This design was run with a modified .lib file in place of the original IHP SG13G2 PDK's. Gate delays, capacitances and power were changed (see the excerpt below), so these are not the results of the original IHP SG13G2. The PDK's .lef, .gds and wire RC files are unchanged.

--- src/rtl/kmeans_assign_accum_if.sv ---
// Point-in / label-out stream bundle for kmeans_assign_accum.
// The slave side accepts points and returns the nearest-centroid label.
interface kmeans_assign_accum_if #(
    parameter int COORD_W = 14,
    parameter int IDX_W   = 3
);
    logic               pt_valid;
    logic               pt_ready;
    logic [COORD_W-1:0] pt_x;
    logic [COORD_W-1:0] pt_y;
    logic               lbl_valid;
    logic [IDX_W-1:0]   lbl;

    modport master (
        output pt_valid, pt_x, pt_y,
        input  pt_ready, lbl_valid, lbl
    );

    modport slave (
        input  pt_valid, pt_x, pt_y,
        output pt_ready, lbl_valid, lbl
    );
endinterface

--- src/rtl/kmeans_assign_accum.sv ---
// K-centroid nearest-neighbour assignment with saturating per-cluster sums/counts.
// Optional macro KMEANS_SSE_EN adds a saturating sum-of-squared-error output (sse).
module kmeans_assign_accum #(
    parameter int COORD_W = 14,
    parameter int K       = 5,
    parameter int IDX_W   = 3,
    parameter int SUM_W   = 24,
    parameter int CNT_W   = 14
) (
    input  logic                clk,
    input  logic                rst_n,
    input  logic                clr,
    input  logic                cen_we,
    input  logic [IDX_W-1:0]    cen_idx,
    input  logic [COORD_W-1:0]  cen_x,
    input  logic [COORD_W-1:0]  cen_y,
    kmeans_assign_accum_if.slave pt_if,
    output logic                busy,
    output logic                sat,
    input  logic [IDX_W-1:0]    rd_idx,
    output logic [SUM_W-1:0]    rd_sum_x,
    output logic [SUM_W-1:0]    rd_sum_y,
    output logic [CNT_W-1:0]    rd_cnt
`ifdef KMEANS_SSE_EN
    ,
    output logic [2*COORD_W+CNT_W:0] sse
`endif
);

    localparam int DIST_W = 2 * COORD_W + 1;
    localparam int NSLOT  = 1 << IDX_W;
    localparam logic [IDX_W-1:0] LAST_IDX = IDX_W'(K - 1);
    localparam logic [IDX_W:0]   K_EXT    = (IDX_W + 1)'(K);

    typedef enum logic [1:0] {
        ST_IDLE  = 2'd0,
        ST_SCAN  = 2'd1,
        ST_WRITE = 2'd2
    } state_t;

    // Saturating adders return {overflow, result}; result is all-ones on overflow.
    function automatic logic [SUM_W:0] sat_add_sum(input logic [SUM_W-1:0] a,
                                                   input logic [COORD_W-1:0] b);
        logic [SUM_W:0] s;
        s = {1'b0, a} + (SUM_W + 1)'(b);
        if (s[SUM_W]) begin
            return {1'b1, {SUM_W{1'b1}}};
        end else begin
            return s;
        end
    endfunction

    function automatic logic [CNT_W:0] sat_inc_cnt(input logic [CNT_W-1:0] a);
        logic [CNT_W:0] s;
        s = {1'b0, a} + {{CNT_W{1'b0}}, 1'b1};
        if (s[CNT_W]) begin
            return {1'b1, {CNT_W{1'b1}}};
        end else begin
            return s;
        end
    endfunction

    state_t              state_q, state_d;
    logic [IDX_W-1:0]    ptr_q, ptr_d;
    logic [COORD_W-1:0]  px_q, px_d, py_q, py_d;
    logic [DIST_W-1:0]   best_dist_q, best_dist_d;
    logic [IDX_W-1:0]    best_idx_q, best_idx_d;
    logic                pt_ready_q, pt_ready_d;
    logic                lbl_valid_q, lbl_valid_d;
    logic [IDX_W-1:0]    lbl_q, lbl_d;
    logic                busy_q, busy_d;
    logic                sat_q, sat_d;

    logic [COORD_W-1:0]  cen_x_q [NSLOT];
    logic [COORD_W-1:0]  cen_x_d [NSLOT];
    logic [COORD_W-1:0]  cen_y_q [NSLOT];
    logic [COORD_W-1:0]  cen_y_d [NSLOT];
    logic [SUM_W-1:0]    sum_x_q [NSLOT];
    logic [SUM_W-1:0]    sum_x_d [NSLOT];
    logic [SUM_W-1:0]    sum_y_q [NSLOT];
    logic [SUM_W-1:0]    sum_y_d [NSLOT];
    logic [CNT_W-1:0]    cnt_q   [NSLOT];
    logic [CNT_W-1:0]    cnt_d   [NSLOT];

    logic [COORD_W-1:0]   dx_s, dy_s;
    logic [2*COORD_W-1:0] sqx_s, sqy_s;
    logic [DIST_W-1:0]    dist_s;
    logic [SUM_W:0]       sx_s, sy_s;
    logic [CNT_W:0]       cn_s;
    logic                 xfer_s;

`ifdef KMEANS_SSE_EN
    localparam int SSE_W = DIST_W + CNT_W;
    logic [SSE_W-1:0] sse_q, sse_d;
    logic [SSE_W:0]   se_s;
`endif

    // Squared Euclidean distance from the latched point to the centroid under the scan pointer.
    always_comb begin
        if (px_q >= cen_x_q[ptr_q]) begin
            dx_s = px_q - cen_x_q[ptr_q];
        end else begin
            dx_s = cen_x_q[ptr_q] - px_q;
        end
        if (py_q >= cen_y_q[ptr_q]) begin
            dy_s = py_q - cen_y_q[ptr_q];
        end else begin
            dy_s = cen_y_q[ptr_q] - py_q;
        end
        sqx_s  = {{COORD_W{1'b0}}, dx_s} * {{COORD_W{1'b0}}, dx_s};
        sqy_s  = {{COORD_W{1'b0}}, dy_s} * {{COORD_W{1'b0}}, dy_s};
        dist_s = {1'b0, sqx_s} + {1'b0, sqy_s};
    end

    // Next-state logic: scan FSM, centroid table, accumulators and registered outputs.
    always_comb begin
        state_d     = state_q;
        ptr_d       = ptr_q;
        px_d        = px_q;
        py_d        = py_q;
        best_dist_d = best_dist_q;
        best_idx_d  = best_idx_q;
        lbl_valid_d = 1'b0;
        lbl_d       = lbl_q;
        sat_d       = sat_q;
        cen_x_d     = cen_x_q;
        cen_y_d     = cen_y_q;
        sum_x_d     = sum_x_q;
        sum_y_d     = sum_y_q;
        cnt_d       = cnt_q;
        xfer_s      = pt_if.pt_valid & pt_ready_q;
        sx_s        = sat_add_sum(sum_x_q[best_idx_q], px_q);
        sy_s        = sat_add_sum(sum_y_q[best_idx_q], py_q);
        cn_s        = sat_inc_cnt(cnt_q[best_idx_q]);
`ifdef KMEANS_SSE_EN
        sse_d = sse_q;
        se_s  = {1'b0, sse_q} + (SSE_W + 1)'(best_dist_q);
`endif

        // Centroids are frozen while a point is in flight so a scan sees one consistent set.
        if (cen_we && (state_q == ST_IDLE) && ({1'b0, cen_idx} < K_EXT)) begin
            cen_x_d[cen_idx] = cen_x;
            cen_y_d[cen_idx] = cen_y;
        end else begin
            cen_x_d[0] = cen_x_q[0];
        end

        if (clr) begin
            state_d = ST_IDLE;
            sat_d   = 1'b0;
            sum_x_d = '{default: '0};
            sum_y_d = '{default: '0};
            cnt_d   = '{default: '0};
`ifdef KMEANS_SSE_EN
            sse_d   = '0;
`endif
        end else begin
            case (state_q)
                ST_IDLE: begin
                    if (xfer_s) begin
                        px_d        = pt_if.pt_x;
                        py_d        = pt_if.pt_y;
                        ptr_d       = '0;
                        best_dist_d = '1;
                        best_idx_d  = '0;
                        state_d     = ST_SCAN;
                    end else begin
                        state_d = ST_IDLE;
                    end
                end
                ST_SCAN: begin
                    // Strict compare keeps the lowest index on ties.
                    if (dist_s < best_dist_q) begin
                        best_dist_d = dist_s;
                        best_idx_d  = ptr_q;
                    end else begin
                        best_dist_d = best_dist_q;
                    end
                    if (ptr_q == LAST_IDX) begin
                        state_d     = ST_WRITE;
                        lbl_valid_d = 1'b1;
                        lbl_d       = best_idx_d;
                    end else begin
                        ptr_d = ptr_q + IDX_W'(1'b1);
                    end
                end
                ST_WRITE: begin
                    sum_x_d[best_idx_q] = sx_s[SUM_W-1:0];
                    sum_y_d[best_idx_q] = sy_s[SUM_W-1:0];
                    cnt_d[best_idx_q]   = cn_s[CNT_W-1:0];
                    sat_d = sat_q | sx_s[SUM_W] | sy_s[SUM_W] | cn_s[CNT_W];
`ifdef KMEANS_SSE_EN
                    if (se_s[SSE_W]) begin
                        sse_d = '1;
                        sat_d = 1'b1;
                    end else begin
                        sse_d = se_s[SSE_W-1:0];
                    end
`endif
                    state_d = ST_IDLE;
                end
                default: begin
                    state_d = ST_IDLE;
                end
            endcase
        end

        pt_ready_d = (state_d == ST_IDLE);
        busy_d     = (state_d != ST_IDLE);
    end

    // State and output registers with asynchronous reset.
    always_ff @(posedge clk or negedge rst_n) begin
        if (!rst_n) begin
            state_q     <= ST_IDLE;
            ptr_q       <= '0;
            px_q        <= '0;
            py_q        <= '0;
            best_dist_q <= '1;
            best_idx_q  <= '0;
            pt_ready_q  <= 1'b0;
            lbl_valid_q <= 1'b0;
            lbl_q       <= '0;
            busy_q      <= 1'b0;
            sat_q       <= 1'b0;
            for (int i = 0; i < NSLOT; i++) begin
                cen_x_q[i] <= '0;
                cen_y_q[i] <= '0;
                sum_x_q[i] <= '0;
                sum_y_q[i] <= '0;
                cnt_q[i]   <= '0;
            end
`ifdef KMEANS_SSE_EN
            sse_q <= '0;
`endif
        end else begin
            state_q     <= state_d;
            ptr_q       <= ptr_d;
            px_q        <= px_d;
            py_q        <= py_d;
            best_dist_q <= best_dist_d;
            best_idx_q  <= best_idx_d;
            pt_ready_q  <= pt_ready_d;
            lbl_valid_q <= lbl_valid_d;
            lbl_q       <= lbl_d;
            busy_q      <= busy_d;
            sat_q       <= sat_d;
            cen_x_q     <= cen_x_d;
            cen_y_q     <= cen_y_d;
            sum_x_q     <= sum_x_d;
            sum_y_q     <= sum_y_d;
            cnt_q       <= cnt_d;
`ifdef KMEANS_SSE_EN
            sse_q <= sse_d;
`endif
        end
    end

    // Readout mux; out-of-range selects read as zero.
    always_comb begin
        if ({1'b0, rd_idx} < K_EXT) begin
            rd_sum_x = sum_x_q[rd_idx];
            rd_sum_y = sum_y_q[rd_idx];
            rd_cnt   = cnt_q[rd_idx];
        end else begin
            rd_sum_x = '0;
            rd_sum_y = '0;
            rd_cnt   = '0;
        end
    end

    assign pt_if.pt_ready  = pt_ready_q;
    assign pt_if.lbl_valid = lbl_valid_q;
    assign pt_if.lbl       = lbl_q;
    assign busy            = busy_q;
    assign sat             = sat_q;
`ifdef KMEANS_SSE_EN
    assign sse             = sse_q;
`endif

endmodule

--- src/flat_wrapper.sv ---
// flat-port wrapper written by rule: the top's interface ports become plain ports
module kmeans_assign_accum_flat 
#(
    parameter int COORD_W = 14,
    parameter int K       = 5,
    parameter int IDX_W   = 3,
    parameter int SUM_W   = 24,
    parameter int CNT_W   = 14
)
  (clk, rst_n, clr, cen_we, cen_idx, cen_x, cen_y, busy, sat, rd_idx, rd_sum_x, rd_sum_y, rd_cnt, pt_if_pt_valid, pt_if_pt_x, pt_if_pt_y, pt_if_pt_ready, pt_if_lbl_valid, pt_if_lbl);
  kmeans_assign_accum_if #(.COORD_W(COORD_W), .IDX_W(IDX_W)) pt_if_i ();
  input  logic clk;
  input  logic rst_n;
  input  logic clr;
  input  logic cen_we;
  input  logic [IDX_W-1:0] cen_idx;
  input  logic [COORD_W-1:0] cen_x;
  input  logic [COORD_W-1:0] cen_y;
  output logic busy;
  output logic sat;
  input  logic [IDX_W-1:0] rd_idx;
  output logic [SUM_W-1:0] rd_sum_x;
  output logic [SUM_W-1:0] rd_sum_y;
  output logic [CNT_W-1:0] rd_cnt;
  input wire logic [$bits(pt_if_i.pt_valid)-1:0] pt_if_pt_valid;
  input wire logic [$bits(pt_if_i.pt_x)-1:0] pt_if_pt_x;
  input wire logic [$bits(pt_if_i.pt_y)-1:0] pt_if_pt_y;
  output wire logic [$bits(pt_if_i.pt_ready)-1:0] pt_if_pt_ready;
  output wire logic [$bits(pt_if_i.lbl_valid)-1:0] pt_if_lbl_valid;
  output wire logic [$bits(pt_if_i.lbl)-1:0] pt_if_lbl;
  assign pt_if_i.pt_valid = pt_if_pt_valid;
  assign pt_if_i.pt_x = pt_if_pt_x;
  assign pt_if_i.pt_y = pt_if_pt_y;
  assign pt_if_pt_ready = pt_if_i.pt_ready;
  assign pt_if_lbl_valid = pt_if_i.lbl_valid;
  assign pt_if_lbl = pt_if_i.lbl;
  kmeans_assign_accum #(.COORD_W(COORD_W), .K(K), .IDX_W(IDX_W), .SUM_W(SUM_W), .CNT_W(CNT_W)) u_core (.clk(clk), .rst_n(rst_n), .clr(clr), .cen_we(cen_we), .cen_idx(cen_idx), .cen_x(cen_x), .cen_y(cen_y), .pt_if(pt_if_i), .busy(busy), .sat(sat), .rd_idx(rd_idx), .rd_sum_x(rd_sum_x), .rd_sum_y(rd_sum_y), .rd_cnt(rd_cnt));
endmodule
--- config.mk ---
export PLATFORM = ihp-sg13g2
export DESIGN_NAME = kmeans_assign_accum_flat
export DESIGN_NICKNAME = d
export VERILOG_FILES = /design/src/rtl/kmeans_assign_accum_if.sv /design/src/rtl/kmeans_assign_accum.sv /design/src/flat_wrapper.sv
export SDC_FILE = /design/constraint.sdc
export NUM_CORES = 2
export LEC_CHECK = 0
export ABC_AREA = 1
export BUFFER_PORTS_ARGS = -buffer_cell sg13g2_buf_2
export CAP_MARGIN = 5
export CORE_MARGIN = 22
export CORE_UTILIZATION = 35
export DETAILED_ROUTE_END_ITERATION = 8
export GPL_ROUTABILITY_DRIVEN = 0
export LIB_FILES = /design/modified/sg13g2_stdcell_typ_1p20V_25C.lib
export PLACE_DENSITY = 0.52
export RECOVER_POWER = 25
export SETUP_SLACK_MARGIN = 0.05
export SLEW_MARGIN = 30
export SYNTH_ARGS = -nofsm -noshare
export SYNTH_HDL_FRONTEND = slang
export SYNTH_SLANG_ARGS = --single-unit
--- constraint.sdc ---
create_clock -name clk -period 6.7 [get_ports clk]
set_clock_uncertainty 0.15 [all_clocks]
set_input_delay 0 -clock clk [delete_from_list [all_inputs] [get_ports clk]]
set_output_delay 0 -clock clk [all_outputs]
set_load 0.005 [all_outputs]
--- ihp-sg13g2_excerpts/config.mk ---
# Excerpt of ihp-sg13g2/config.mk
# A value set with ?= is a default, which the design's own settings replace.
export DONT_USE_CELLS += \
sg13g2_lgcp_1 \
sg13g2_sighold \
sg13g2_slgcp_1 \
sg13g2_dfrbp_2
export IO_PLACER_V ?= Metal2
export IO_PLACER_H ?= Metal3
export MIN_ROUTING_LAYER    ?= Metal2
export MAX_ROUTING_LAYER    ?= Metal5
--- ihp-sg13g2_excerpts/tech.lef ---
# Excerpt of ihp-sg13g2/lef/sg13g2_tech.lef
LAYER Metal1
  TYPE ROUTING ;
  DIRECTION HORIZONTAL ;
  PITCH 0.42 ;
  WIDTH 0.16 ;
END Metal1
LAYER Metal2
  TYPE ROUTING ;
  DIRECTION VERTICAL ;
  PITCH 0.48 ;
  WIDTH 0.20 ;
END Metal2
LAYER Metal3
  TYPE ROUTING ;
  DIRECTION HORIZONTAL ;
  PITCH 0.42 ;
  WIDTH 0.20 ;
END Metal3
LAYER Metal4
  TYPE ROUTING ;
  DIRECTION VERTICAL ;
  PITCH 0.48 ;
  WIDTH 0.20 ;
END Metal4
LAYER Metal5
  TYPE ROUTING ;
  DIRECTION HORIZONTAL ;
  PITCH 0.42 ;
  WIDTH 0.20 ;
END Metal5
# Excerpt of ihp-sg13g2/lef/sg13g2_stdcell.lef
SITE CoreSite
  CLASS CORE ;
  SIZE 0.48 BY 3.78 ;
END CoreSite
--- ihp-sg13g2_excerpts/setRC.tcl ---
# Excerpt of ihp-sg13g2/setRC.tcl
# kohm/um and pF/um, for estimates until the routed wires are extracted.
set_layer_rc -layer Metal2 -resistance 2.53519E-03 -capacitance 1.69121E-04
set_layer_rc -layer Metal3 -resistance 1.54329E-03 -capacitance 1.82832E-04
set_layer_rc -layer Metal4 -resistance 6.31424E-04 -capacitance 1.66454E-04
set_layer_rc -layer Metal5 -resistance 6.84051E-04 -capacitance 8.57431E-05
set_wire_rc -signal -resistance 2.07259E-03 -capacitance 1.73072E-04
set_wire_rc -clock -resistance 2.48603E-03 -capacitance 1.44812E-04
--- ihp-sg13g2_excerpts/modified/cells.lib ---
/* modified .lib: these are not the original PDK's values */
/* Excerpt of the modified library that the flow read. Cells: for some kinds of gate, the type with
   the most total area after synthesis. It also covers part of the worst setup path after synthesis.
   Delay tables are given for some arcs of that path, cut to the rows and columns near its slews and
   loads. Further tables are examples, with their first few index points only. Other cells,
   attributes and tables are omitted. */
/* /design/modified/sg13g2_stdcell_typ_1p20V_25C.lib (modified) */
library (sg13g2_stdcell_typ_1p20V_25C) {
  delay_model : table_lookup;
  capacitive_load_unit (1,pf);
  leakage_power_unit : "1pW";
  time_unit : "1ns";
  voltage_unit : "1V";
  nom_voltage : 1.2;
  power_lut_template (POWER_7x7ds1) {
    variable_1 : input_transition_time;
    variable_2 : total_output_net_capacitance;
  }
  lu_table_template (TIMING_DELAY_7x7ds1) {
    variable_1 : input_net_transition;
    variable_2 : total_output_net_capacitance;
  }
  power_lut_template (passive_POWER_7x1ds1) {
    variable_1 : input_transition_time;
  }
  cell (sg13g2_a21oi_2) {
    area : 14.5152;
    pin (Y) {
      direction : "output";
      function : "!((A1*A2)+B1)";
      timing () {
        related_pin : "A1";
        timing_sense : negative_unate;
        timing_type : combinational;
        cell_rise (TIMING_DELAY_7x7ds1) {
          index_1 ("0.0186, 0.0966, 0.174");
          index_2 ("0.001, 0.0468");
          values ( \
            "0.0226253, 0.0946156", \
            "0.0356679, 0.111773", \
            "0.042527, 0.126151" \
          );
        }
      }
    }
    pin (A1) {
      direction : "input";
      capacitance : 0.00569678;
    }
    pin (A2) {
      direction : "input";
      capacitance : 0.00595867;
    }
    pin (B1) {
      direction : "input";
      capacitance : 0.00552731;
    }
  }
  cell (sg13g2_a22oi_1) {
    area : 10.8486;
    cell_leakage_power : 138.865;
    pin (Y) {
      direction : "output";
      function : "!((A1*A2)+(B1*B2))";
      internal_power () {
        related_pin : "B2";
        rise_power (POWER_7x7ds1) {
          index_1 ("0.0186, 0.0966");
          index_2 ("0.001, 0.0234");
          values ( \
            "0.00301416, 0.00329878", \
            "0.00270571, 0.0030354" \
          );
        }
      }
    }
    pin (A1) {
      direction : "input";
      capacitance : 0.00304154;
    }
    pin (A2) {
      direction : "input";
      capacitance : 0.00303378;
    }
    pin (B1) {
      direction : "input";
      capacitance : 0.00297711;
    }
    pin (B2) {
      direction : "input";
      capacitance : 0.00295508;
    }
  }
  cell (sg13g2_and2_1) {
    area : 9.072;
    cell_leakage_power : 151.371;
    pin (X) {
      direction : "output";
      function : "(A*B)";
      timing () {
        related_pin : "A";
        timing_sense : positive_unate;
        timing_type : combinational;
        cell_rise (TIMING_DELAY_7x7ds1) {
          index_1 ("0.0186, 0.0966, 0.174");
          index_2 ("0.001, 0.0234, 0.039");
          values ( \
            "0.0583418, 0.118872, 0.157331", \
            "0.0866687, 0.148056, 0.186447", \
            "0.105258, 0.167372, 0.205962" \
          );
        }
      }
    }
    pin (A) {
      direction : "input";
      capacitance : 0.00284767;
    }
    pin (B) {
      direction : "input";
      capacitance : 0.00284045;
    }
  }
  cell (sg13g2_buf_1) {
    area : 7.2576;
    cell_leakage_power : 81.6346;
    pin (X) {
      direction : "output";
      function : "A";
    }
    pin (A) {
      direction : "input";
      capacitance : 0.00303294;
    }
  }
  cell (sg13g2_buf_16) {
    area : 45.36;
    pin (X) {
      direction : "output";
      function : "A";
      timing () {
        related_pin : "A";
        timing_sense : positive_unate;
        timing_type : combinational;
        cell_fall (TIMING_DELAY_7x7ds1) {
          index_1 ("0.0186, 0.0966, 0.174");
          index_2 ("0.001, 0.3744");
          values ( \
            "0.0359801, 0.0738492", \
            "0.0570895, 0.0956962", \
            "0.0711052, 0.110876" \
          );
        }
      }
    }
    pin (A) {
      direction : "input";
      capacitance : 0.0228469;
    }
  }
  cell (sg13g2_dfrbpq_1) {
    area : 48.9888;
    cell_leakage_power : 398.202;
    pin (Q) {
      direction : "output";
      function : "IQ";
      timing () {
        related_pin : "CLK";
        timing_sense : non_unate;
        timing_type : rising_edge;
        cell_rise (TIMING_DELAY_7x7ds1) {
          index_1 ("0.0186, 0.0966");
          index_2 ("0.001, 0.0234");
          values ( \
            "0.109418, 0.155089", \
            "0.135718, 0.181791" \
          );
        }
      }
    }
    pin (CLK) {
      direction : "input";
      capacitance : 0.00335131;
      internal_power () {
        rise_power (passive_POWER_7x1ds1) {
          index_1 ("0.0186, 0.0966, 0.174");
          values ( \
            "0.0134771, 0.0130058, 0.013038" \
          );
        }
      }
    }
    pin (D) {
      direction : "input";
      capacitance : 0.00171774;
    }
    pin (RESET_B) {
      direction : "input";
      capacitance : 0.00615486;
    }
    ff (IQ,IQN) {
      clear : "RESET_B'";
      clocked_on : "CLK";
      next_state : "D";
    }
  }
  cell (sg13g2_inv_1) {
    area : 5.4432;
    cell_leakage_power : 82.5342;
    pin (Y) {
      direction : "output";
      function : "!(A)";
    }
    pin (A) {
      direction : "input";
      capacitance : 0.00412913;
    }
  }
  cell (sg13g2_inv_8) {
    area : 18.144;
    pin (Y) {
      direction : "output";
      function : "!(A)";
      timing () {
        related_pin : "A";
        timing_sense : negative_unate;
        timing_type : combinational;
        cell_fall (TIMING_DELAY_7x7ds1) {
          index_1 ("0.0186, 0.0966");
          index_2 ("0.001, 0.1872");
          values ( \
            "0.00796855, 0.0361572", \
            "0.0155424, 0.058943" \
          );
        }
      }
    }
    pin (A) {
      direction : "input";
      capacitance : 0.032329;
    }
  }
  cell (sg13g2_mux2_1) {
    area : 18.144;
    cell_leakage_power : 305.46;
    pin (X) {
      direction : "output";
      function : "(!S*A0)+(S*A1)";
      timing () {
        related_pin : "A0";
        timing_sense : positive_unate;
        timing_type : combinational;
        cell_rise (TIMING_DELAY_7x7ds1) {
          index_1 ("0.0186, 0.0966");
          index_2 ("0.001, 0.0234");
          values ( \
            "0.0590995, 0.111927", \
            "0.0856657, 0.138743" \
          );
        }
      }
    }
    pin (A0) {
      direction : "input";
      capacitance : 0.00392058;
    }
    pin (A1) {
      direction : "input";
      capacitance : 0.0040673;
    }
    pin (S) {
      direction : "input";
      capacitance : 0.00712094;
    }
  }
  cell (sg13g2_nand2b_1) {
    area : 9.072;
    cell_leakage_power : 181.351;
    pin (Y) {
      direction : "output";
      function : "!(!A_N*B)";
      timing () {
        related_pin : "A_N";
        timing_sense : positive_unate;
        timing_type : combinational;
        cell_rise (TIMING_DELAY_7x7ds1) {
          index_1 ("0.0186, 0.0966");
          index_2 ("0.001, 0.0234");
          values ( \
            "0.0484436, 0.109334", \
            "0.0794602, 0.140881" \
          );
        }
      }
    }
    pin (A_N) {
      direction : "input";
      capacitance : 0.00331843;
    }
    pin (B) {
      direction : "input";
      capacitance : 0.00447755;
    }
  }
  cell (sg13g2_nor2_1) {
    area : 7.2576;
    cell_leakage_power : 110.288;
    pin (Y) {
      direction : "output";
      function : "!(A+B)";
      internal_power () {
        related_pin : "B";
        rise_power (POWER_7x7ds1) {
          index_1 ("0.0186, 0.0966");
          index_2 ("0.001, 0.0234, 0.039");
          values ( \
            "0.00283408, 0.00336417, 0.00336735", \
            "0.00272824, 0.0030428, 0.00308786" \
          );
        }
      }
    }
    pin (A) {
      direction : "input";
      capacitance : 0.00340556;
    }
    pin (B) {
      direction : "input";
      capacitance : 0.00326935;
    }
  }
  cell (sg13g2_nor2b_2) {
    area : 12.7008;
    pin (Y) {
      direction : "output";
      function : "!(A+!B_N)";
      timing () {
        related_pin : "A";
        timing_sense : negative_unate;
        timing_type : combinational;
        cell_fall (TIMING_DELAY_7x7ds1) {
          index_1 ("0.0186, 0.0966, 0.174");
          index_2 ("0.001, 0.0468");
          values ( \
            "0.0106277, 0.0403923", \
            "0.0208266, 0.0648784", \
            "0.0261933, 0.0832921" \
          );
        }
      }
    }
    pin (A) {
      direction : "input";
      capacitance : 0.00635225;
    }
    pin (B_N) {
      direction : "input";
      capacitance : 0.00300213;
    }
  }
  cell (sg13g2_o21ai_1) {
    area : 9.072;
    cell_leakage_power : 122.841;
    pin (Y) {
      direction : "output";
      function : "!((A1+A2)*B1)";
      timing () {
        related_pin : "A1";
        timing_sense : negative_unate;
        timing_type : combinational;
        cell_rise (TIMING_DELAY_7x7ds1) {
          index_1 ("0.0186, 0.0966, 0.174");
          index_2 ("0.001, 0.0234, 0.039");
          values ( \
            "0.0481259, 0.161011, 0.238308", \
            "0.0686508, 0.184343, 0.261844", \
            "0.0819965, 0.204311, 0.282095" \
          );
        }
      }
    }
    pin (A1) {
      direction : "input";
      capacitance : 0.00384357;
    }
    pin (A2) {
      direction : "input";
      capacitance : 0.00380828;
    }
    pin (B1) {
      direction : "input";
      capacitance : 0.00365898;
    }
  }
  cell (sg13g2_or2_1) {
    area : 9.072;
    cell_leakage_power : 132.129;
    pin (X) {
      direction : "output";
      function : "(A+B)";
      timing () {
        related_pin : "A";
        timing_sense : positive_unate;
        timing_type : combinational;
        cell_rise (TIMING_DELAY_7x7ds1) {
          index_1 ("0.0186, 0.0966, 0.174");
          index_2 ("0.001, 0.0234, 0.039");
          values ( \
            "0.028747, 0.0623939, 0.0845447", \
            "0.0477005, 0.0816143, 0.103792", \
            "0.0599235, 0.0942806, 0.116438" \
          );
        }
      }
    }
    pin (A) {
      direction : "input";
      capacitance : 0.00360437;
    }
    pin (B) {
      direction : "input";
      capacitance : 0.0033538;
    }
  }
  cell (sg13g2_xnor2_1) {
    area : 14.5152;
    cell_leakage_power : 210.348;
    pin (Y) {
      direction : "output";
      function : "!(A^B)";
      timing () {
        related_pin : "A";
        timing_sense : non_unate;
        timing_type : combinational;
        cell_rise (TIMING_DELAY_7x7ds1) {
          index_1 ("0.0186, 0.0966, 0.174");
          index_2 ("0.001, 0.0234");
          values ( \
            "0.0484125, 0.165909", \
            "0.0729246, 0.194539", \
            "0.088152, 0.219267" \
          );
        }
      }
    }
    pin (A) {
      direction : "input";
      capacitance : 0.00663371;
    }
    pin (B) {
      direction : "input";
      capacitance : 0.00600421;
    }
  }
}
Results with the modified .lib:
* Word level (Yosys, flattened, before mapping)
Index checks and enable logic that the tools add are counted.
** Operators by class
- Add/subtract/negate cells :: 9
- Div/mod/pow operators :: 0
- Bitwise gates (word level) :: 9
- Muxes and demuxes :: 66
- Order comparisons :: 11
- Reductions and logical operators :: 14
- Eq/ne operators :: 6
- Multiply operators :: 2
- Shifts and indexed selects :: 0
** Operator list (number)
- $mux W192 :: 4
- $bwmux W192 :: 2
- $bwmux W112 :: 3
- $bmux W24 S3 :: 4
- $mux W24 :: 11
- $mux W112 :: 2
- $mux W14 :: 13
- $bmux W14 S3 :: 4
- $demux W14 S3 :: 2
- $demux W24 S3 :: 1
- $mux W29 :: 2
- $pmux W29 S2 :: 1
- $mul A14 B14 Y28 :: 2
- $sub A14 B14 Y14 :: 4
- $add A24 B14 Y25 :: 2
- $mux W25 :: 2
- $add A28 B28 Y29 :: 1
- $lt A29 B29 Y1 :: 1
- $ge A14 B14 Y1 :: 2
- $ge A4 B4 Y1 const B :: 4
- $not A3 Y4 :: 4
- $add A14 B1 Y15 const B :: 1
- $mux W15 :: 1
- $pmux W3 S2 :: 2
- other kinds (20) :: 42
** Word-level totals
- Register bits :: 792
- Word-level logic and storage cells :: 168
- Latch bits :: 0
- Bits of input ports :: 67
- RAM bits :: 0
- ROM bits :: 0
- Output and inout bits :: 69
- Memories kept :: 0

* Depth between registers and ports, before layout
- Depth after elaboration :: 11
- Gate-level depth with buffers :: 98
- Depth with buffers taken out :: 91

* Worst setup path before layout
No wires, ideal clock.
- Kind :: register to register
- Start point :: register u_core.ptr_q[1]
- End point :: register u_core.best_dist_q[25]
- Library setup time :: 0.079 ns
- Setup slack :: 3.226 ns
- Stages on the path, launching flop included :: 85
- Arrival time :: 3.245 ns
- Clock period less this slack :: 3.474 ns
- Cell sequence :: dfrbpq_1 > buf_16 > inv_16 > nor2_2 > buf_8 > inv_8 > buf_16 > nor2b_2 > inv_1 > a21oi_2 > nor2_2 > nor2_2 > nor2_2 > nor2_2 > nor2b_2 > inv_2 > nor3_2 > inv_1 > (+49 left out) > nor2_2 > nor2b_2 > nor2_2 > nor2_2 > inv_1 > a21oi_2 > inv_2 > a21oi_2 > nor2b_2 > nor2b_2 > nor2b_2 > buf_8 > a21oi_2 > buf_8 > buf_16 > nor2b_2 > nor2_2 > inv_1
** Between the ends
- Cells in the longest elaborated chain, start to end :: 11
- Elaborated cells between the ends (all ways) :: 23
** Ends and longest elaborated chain
- start: declaration :: line kmeans_assign_accum.sv:64 : logic [IDX_W-1:0] ptr_q, ptr_d;
- start signal: assignment :: line kmeans_assign_accum.sv:238 : ptr_q <= ptr_d;
- $not A3 Y4 (implied by the code) *
- $bmux W14 S3, on equally long branches
- $mux W14, on equally long branches (2 in a row)
- $sub A14 B14 Y14 (tied with other cells) :: line kmeans_assign_accum.sv:103 : dx_s = cen_x_q[ptr_q] - px_q;
- $mux W14, on equally long branches :: line kmeans_assign_accum.sv:100, kmeans_assign_accum.sv:105
- $mul A14 B14 Y28, on equally long branches :: line kmeans_assign_accum.sv:110, kmeans_assign_accum.sv:111
- $add A28 B28 Y29 * :: line kmeans_assign_accum.sv:112 : dist_s = {1'b0, sqx_s} + {1'b0, sqy_s};
- $lt A29 B29 Y1 :: line kmeans_assign_accum.sv:173 : if (dist_s < best_dist_q) begin
- $ne A2 B1 Y1 (no line)
- $reduce_and A4 Y1 (no line)
- end signal: assignment :: line kmeans_assign_accum.sv:241 : best_dist_q <= best_dist_d;
- end: declaration :: line kmeans_assign_accum.sv:66 : logic [DIST_W-1:0] best_dist_q, best_dist_d;
Every way passes the cells marked *; elsewhere a longest branch is shown, timed or not. The select of a mux whose other input is x is not followed.
A chain may end at the register's enable or synchronous reset.

* Worst setup path in the final report
- Start point :: register u_core.ptr_q[1]
- End point :: register u_core.best_dist_q[2]
Same word-level chain as after synthesis.

* The excerpt's cells in the synthesized netlist
** Cells by type
- dfrbpq_1 :: number 707, area of all instances 34635.1 sq um
- nor2_1 :: number 1813, area of all instances 13158.0 sq um
- a22oi_1 :: number 801, area of all instances 8689.7 sq um
- inv_1 :: number 1581, area of all instances 8605.7 sq um
- xnor2_1 :: number 147, area of all instances 2133.7 sq um
- buf_1 :: number 285, area of all instances 2068.4 sq um
- nor2b_2 :: number 127, area of all instances 1613.0 sq um
- and2_1 :: number 82, area of all instances 743.9 sq um
- a21oi_2 :: number 45, area of all instances 653.2 sq um
- buf_16 :: number 8, area of all instances 362.9 sq um
- o21ai_1 :: number 15, area of all instances 136.1 sq um
- inv_8 :: number 6, area of all instances 108.9 sq um
- mux2_1 :: number 4, area of all instances 72.6 sq um
- or2_1 :: number 4, area of all instances 36.3 sq um
- nand2b_1 :: number 1, area of all instances 9.1 sq um
- types not in the excerpt (20) :: number 2364, area of all instances 25403.4 sq um
- total :: number 7990, area of all instances 98430.0 sq um

* Slew, load and delay along the worst setup path after synthesis
No wires, ideal clock.
** Launch
- Kind :: register to register
- Clock arrival at the launching flip-flop :: 0.0000 ns
** Arcs
- dfrbpq_1 :: timing arc CLK -> Q, transitions rise -> rise, slew at the input 0.0000 ns, fanout 1, load 0.0232 pF, cell delay 0.1484 ns
- buf_16 :: timing arc A -> X, transitions rise -> rise, slew at the input 0.0717 ns, fanout 10, load 0.1006 pF, cell delay 0.0579 ns
- inv_16 :: timing arc A -> Y, transitions rise -> fall, slew at the input 0.0232 ns, fanout 8, load 0.0322 pF, cell delay 0.0124 ns
- nor2_2 :: timing arc A -> Y, transitions fall -> rise, slew at the input 0.0074 ns, fanout 1, load 0.0117 pF, cell delay 0.0357 ns
- buf_8 :: timing arc A -> X, transitions rise -> rise, slew at the input 0.0341 ns, fanout 6, load 0.0500 pF, cell delay 0.0471 ns
- inv_8 :: timing arc A -> Y, transitions rise -> fall, slew at the input 0.0220 ns, fanout 5, load 0.0412 pF, cell delay 0.0145 ns
- buf_16 :: timing arc A -> X, transitions fall -> fall, slew at the input 0.0112 ns, fanout 10, load 0.0466 pF, cell delay 0.0386 ns
- nor2b_2 :: timing arc A -> Y, transitions fall -> rise, slew at the input 0.0139 ns, fanout 1, load 0.0042 pF, cell delay 0.0206 ns
- inv_1 :: timing arc A -> Y, transitions rise -> fall, slew at the input 0.0195 ns, fanout 1, load 0.0059 pF, cell delay 0.0158 ns
- a21oi_2 :: timing arc A2 -> Y, transitions fall -> rise, slew at the input 0.0123 ns, fanout 3, load 0.0131 pF, cell delay 0.0447 ns
- nor2_2 :: timing arc B -> Y, transitions rise -> fall, slew at the input 0.0423 ns, fanout 2, load 0.0093 pF, cell delay 0.0202 ns
- nor2_2 :: timing arc B -> Y, transitions fall -> rise, slew at the input 0.0179 ns, fanout 1, load 0.0064 pF, cell delay 0.0251 ns
- (+61 left out)
- inv_2 :: timing arc A -> Y, transitions rise -> fall, slew at the input 0.0321 ns, fanout 1, load 0.0054 pF, cell delay 0.0130 ns
- a21oi_2 :: timing arc B1 -> Y, transitions fall -> rise, slew at the input 0.0085 ns, fanout 1, load 0.0065 pF, cell delay 0.0282 ns
- nor2b_2 :: timing arc A -> Y, transitions rise -> fall, slew at the input 0.0278 ns, fanout 1, load 0.0062 pF, cell delay 0.0154 ns
- nor2b_2 :: timing arc A -> Y, transitions fall -> rise, slew at the input 0.0145 ns, fanout 4, load 0.0165 pF, cell delay 0.0400 ns
- nor2b_2 :: timing arc A -> Y, transitions rise -> fall, slew at the input 0.0456 ns, fanout 1, load 0.0113 pF, cell delay 0.0220 ns
- buf_8 :: timing arc A -> X, transitions fall -> fall, slew at the input 0.0186 ns, fanout 5, load 0.0214 pF, cell delay 0.0400 ns
- a21oi_2 :: timing arc A1 -> Y, transitions fall -> rise, slew at the input 0.0135 ns, fanout 2, load 0.0233 pF, cell delay 0.0568 ns
- buf_8 :: timing arc A -> X, transitions rise -> rise, slew at the input 0.0651 ns, fanout 10, load 0.0788 pF, cell delay 0.0622 ns
- buf_16 :: timing arc A -> X, transitions rise -> rise, slew at the input 0.0305 ns, fanout 10, load 0.0653 pF, cell delay 0.0424 ns
- nor2b_2 :: timing arc A -> Y, transitions rise -> fall, slew at the input 0.0174 ns, fanout 1, load 0.0061 pF, cell delay 0.0138 ns
- nor2_2 :: timing arc B -> Y, transitions fall -> rise, slew at the input 0.0147 ns, fanout 1, load 0.0042 pF, cell delay 0.0210 ns
- inv_1 :: timing arc A -> Y, transitions rise -> fall, slew at the input 0.0184 ns, fanout 1, load 0.0017 pF, cell delay 0.0108 ns
** At the end point
- Arrival time :: 3.2453 ns
- Data required time :: 6.4711 ns
- Setup slack :: 3.2258 ns

Results with the modified .lib:
==> metrics.csv <==
stage;metric;value;unit
detailed_routing;final WL;274000;um
die;# rows;140;
detailed_routing;DRC;0;
die;Initial Util;0.351;
final_layout;area grow syn2layout;9.54;%
placed_design;HPWL Detailed;217000;um
sta;Slew Limit Headroom;0.789;
sta;period utilization;0.720;
run_status;failing checks;max-fanout violations;
final_layout;Fill cells;18379;
detailed_routing;DRT antenna net count;0;
clock_tree;Skew-Pair Late Insertion Delay;0.24;ns
critical_path;Worst setup EP type;register;
logic_synthesis;sequential-to-total area share from yosys stat;0.352;
final_layout;share of cells above drive strength 1;0.134;
sta;Fmax;207;MHz
placed_design;PortBufs;135;
die;Die X;574;um
logic_synthesis;Synth Net Count;8057;
critical_path;most frequent cell on the critical path;nor2b_2;
global_routing;GRT Util Overall;0.105;
logic_synthesis;Top FF cell, synth;dfrbpq_1;
clock_tree;clock-pin slew on the worst setup and hold paths;0.01;ns
logic_synthesis;flops & latches, synth;707;
logic_synthesis;Mapped Area;98500;sq um
min_path;HP Class;reg -> reg;
logic_synthesis;Syn Inst Count;7990;
sta;Final Hold Fails;0;
detailed_routing;WL per Instance;31.9;um
global_routing;Overflow after GRT;0;
final_layout;register area;34600;sq um
critical_path;crit-path max cell delay;0.29;ns
logic_synthesis;Unique masters post-synth;35;
flow_run;max cap viols;0;
detailed_routing;via-per-instance ratio;6.32;
clock_tree;depth of the CTS H-tree;4;
die;die area;330000;sq um
critical_path;Startpoint Class;register;
clock_tree;Clock Path Buffers;3;
clock_tree;Root Driver;buf_16;
die;Ports;136;
die;Tapcells;0;
critical_path;CP max stage cell;xnor2_1;
global_routing;pin count of the biggest net entering global routing;17;
detailed_routing;DRC violation total after the first TritonRoute iteration;3127;
die;Die H;574;um
critical_path;WS Path Type;reg -> reg;
sta;max-fanout violation count;1;
die;core area;280000;sq um
sta;shortest period the worst path allows;4.83;ns
detailed_routing;via count;54408;
final_layout;fin nets;8666;
logic_synthesis;Synth Warn #;1;
sta;Pins Over Slew Limit;0;
run_status;status;finished with violations;
detailed_routing;DR pass1 iterations;5;
clock_tree;post-CTS sizing;0;
sta;TNS Setup;0;ns
clock_tree;CTS tree;done;
critical_path;CP arrival;4.79;ns
clock_tree;number of buffers created by CTS;106;
sta;RSZ-0062 raised after global routing;no;
sta;Worst-Margin Slew;0.529;ns
global_routing;initial antenna violation count;1;
global_routing;first-pass GRT wire length;401000;um
sta;final setup fails;0;
critical_path;Worst EP required;6.67;ns
logic_synthesis;post-synthesis area per instance;12.3;sq um
final_layout;Multi-input gate area;50500;sq um
final_layout;ANT cells;0;
global_routing;vias in the first global route;53113;
critical_path;crit-path max FO;8;
clock_tree;CTS Sinks;707;
through the flow:
step           setup WS, ns  area [sq um]  hold WS (ns)   util  instances
6_report               1.87        108000        0.0351  0.385       8605
5_1_grt                1.31        108000        0.0253  0.385       8605
4_1_cts                1.67        108000      0.000553  0.385       8605
3_5_place_dp           1.81         99700       -0.0432  0.355       8301
3_3_place_gp           1.86         99700       -0.0424  0.355       8301
2_1_floorplan          3.23         98500       -0.0821      -       7990
state kept, by name (all words and copies together) (netlist names):
signal	flops
u_core.sum_x_q	192
u_core.sum_y_q	192
u_core.cnt_q	112
u_core.cen_x_q	70
u_core.cen_y_q	70
u_core.best_dist_q	29
u_core.px_q	14
u_core.py_q	14
u_core.best_idx_q	3
u_core.pt_if.lbl	3
u_core.ptr_q	3
u_core.busy	1
u_core.pt_if.lbl_valid	1
u_core.pt_if.pt_ready	1
u_core.sat	1
u_core.state_q	1
layout make-up:
cell class | count | area share
Inverter | 1653 | 0.0862
Clock buffer | 113 | 0.0475
Clock inverter | 1 | 0.000101
Sequential cell | 707 | 0.321
Multi-Input combinational cell | 5259 | 0.469
Timing Repair Buffer | 872 | 0.0764
routing by layer:
metal   vias to the layer above  global-route usage  wire length, um
Metal1                    27242                   -                -
Metal2                    25558               0.242           134000
Metal3                     1586               0.179           129000
Metal4                       22             0.00213            12100
Metal5                        -           0.0000817              206
cell usage after synthesis, types with 20 or more instances:
master | number | area share
a21o_1 | 30 | 0.0039
a21oi_1 | 525 | 0.048
a21oi_2 | 45 | 0.0066
a221oi_1 | 26 | 0.0038
a22oi_1 | 801 | 0.088
and2_1 | 82 | 0.0076
and4_1 | 29 | 0.0043
buf_1 | 285 | 0.021
buf_4 | 21 | 0.0031
buf_8 | 50 | 0.012
dfrbpq_1 | 707 | 0.35
inv_1 | 1581 | 0.087
inv_2 | 45 | 0.0033
inv_4 | 20 | 0.0022
nor2_1 | 1813 | 0.13
nor2_2 | 477 | 0.053
nor2b_1 | 391 | 0.036
nor2b_2 | 127 | 0.016
nor3_1 | 453 | 0.042
nor3_2 | 199 | 0.033
nor4_1 | 27 | 0.0030
xnor2_1 | 147 | 0.022
xor2_1 | 29 | 0.0043
cell families after synthesis:
| group | share of synthesized area |
|---|---|
| buffers and inverters | 0.135 |
| xor gates and xnor gates | 0.0260 |
| DFF | 0.352 |
| AOI/OAI and AO/OA | 0.152 |
| muxes | 0.000737 |
| and+or+nand+nor | 0.334 |
path summary, 6_finish.rpt:
kind	startpoint	cells past startpoint	to	slack (ns)
max	u_core.ptr_q[1]	72	u_core.best_dist_q[2]	1.87
min	u_core.cen_x_q[68]	2	u_core.cen_x_q[68]	0.04
max reg2reg	u_core.ptr_q[1]	72	u_core.best_dist_q[2]	1.87
min reg2reg	u_core.cen_x_q[68]	2	u_core.cen_x_q[68]	0.04
max in group asynchronous	rst_n	13	u_core.sum_y_q[5]	4.66
min in group asynchronous	rst_n	4	u_core.sum_x_q[129]	0.35
cell usage in the layout (no fill, tap or decap), types with 26 or more instances in the layout:
master / count
inv_2: 45
dfrbpq_1: 707
a21oi_1: 525
inv_1: 1581
a21oi_2: 45
nor2_1: 1814
buf_1: 579
buf_16: 113
nor3_2: 199
dlygate4sd3_1: 190
xnor2_1: 147
nor2b_1: 391
buf_2: 103
and2_1: 82
a21o_1: 30
nor2_2: 476
and4_1: 29
nor3_1: 453
nor2b_2: 127
nor4_1: 27
xor2_1: 29
a22oi_1: 801
a221oi_1: 26
worst max-delay path, delay by kind of cell (launching register included):
family | cells | cell delay (ns)
compound gates | 4 | 0.31
xor+xnor | 4 | 0.73
buf+inv | 16 | 1.20
flops | 1 | 0.14
simple gates | 48 | 2.13
timing repair:
action | CTS | global route
endpoints found under the hold margin | 307 | 0
setup buffers | 0 | 0
hold buffers | 190 | 0
Power is not shown: default switching activity piles up to over one toggle a cycle in this logic, so the estimate is an artifact.
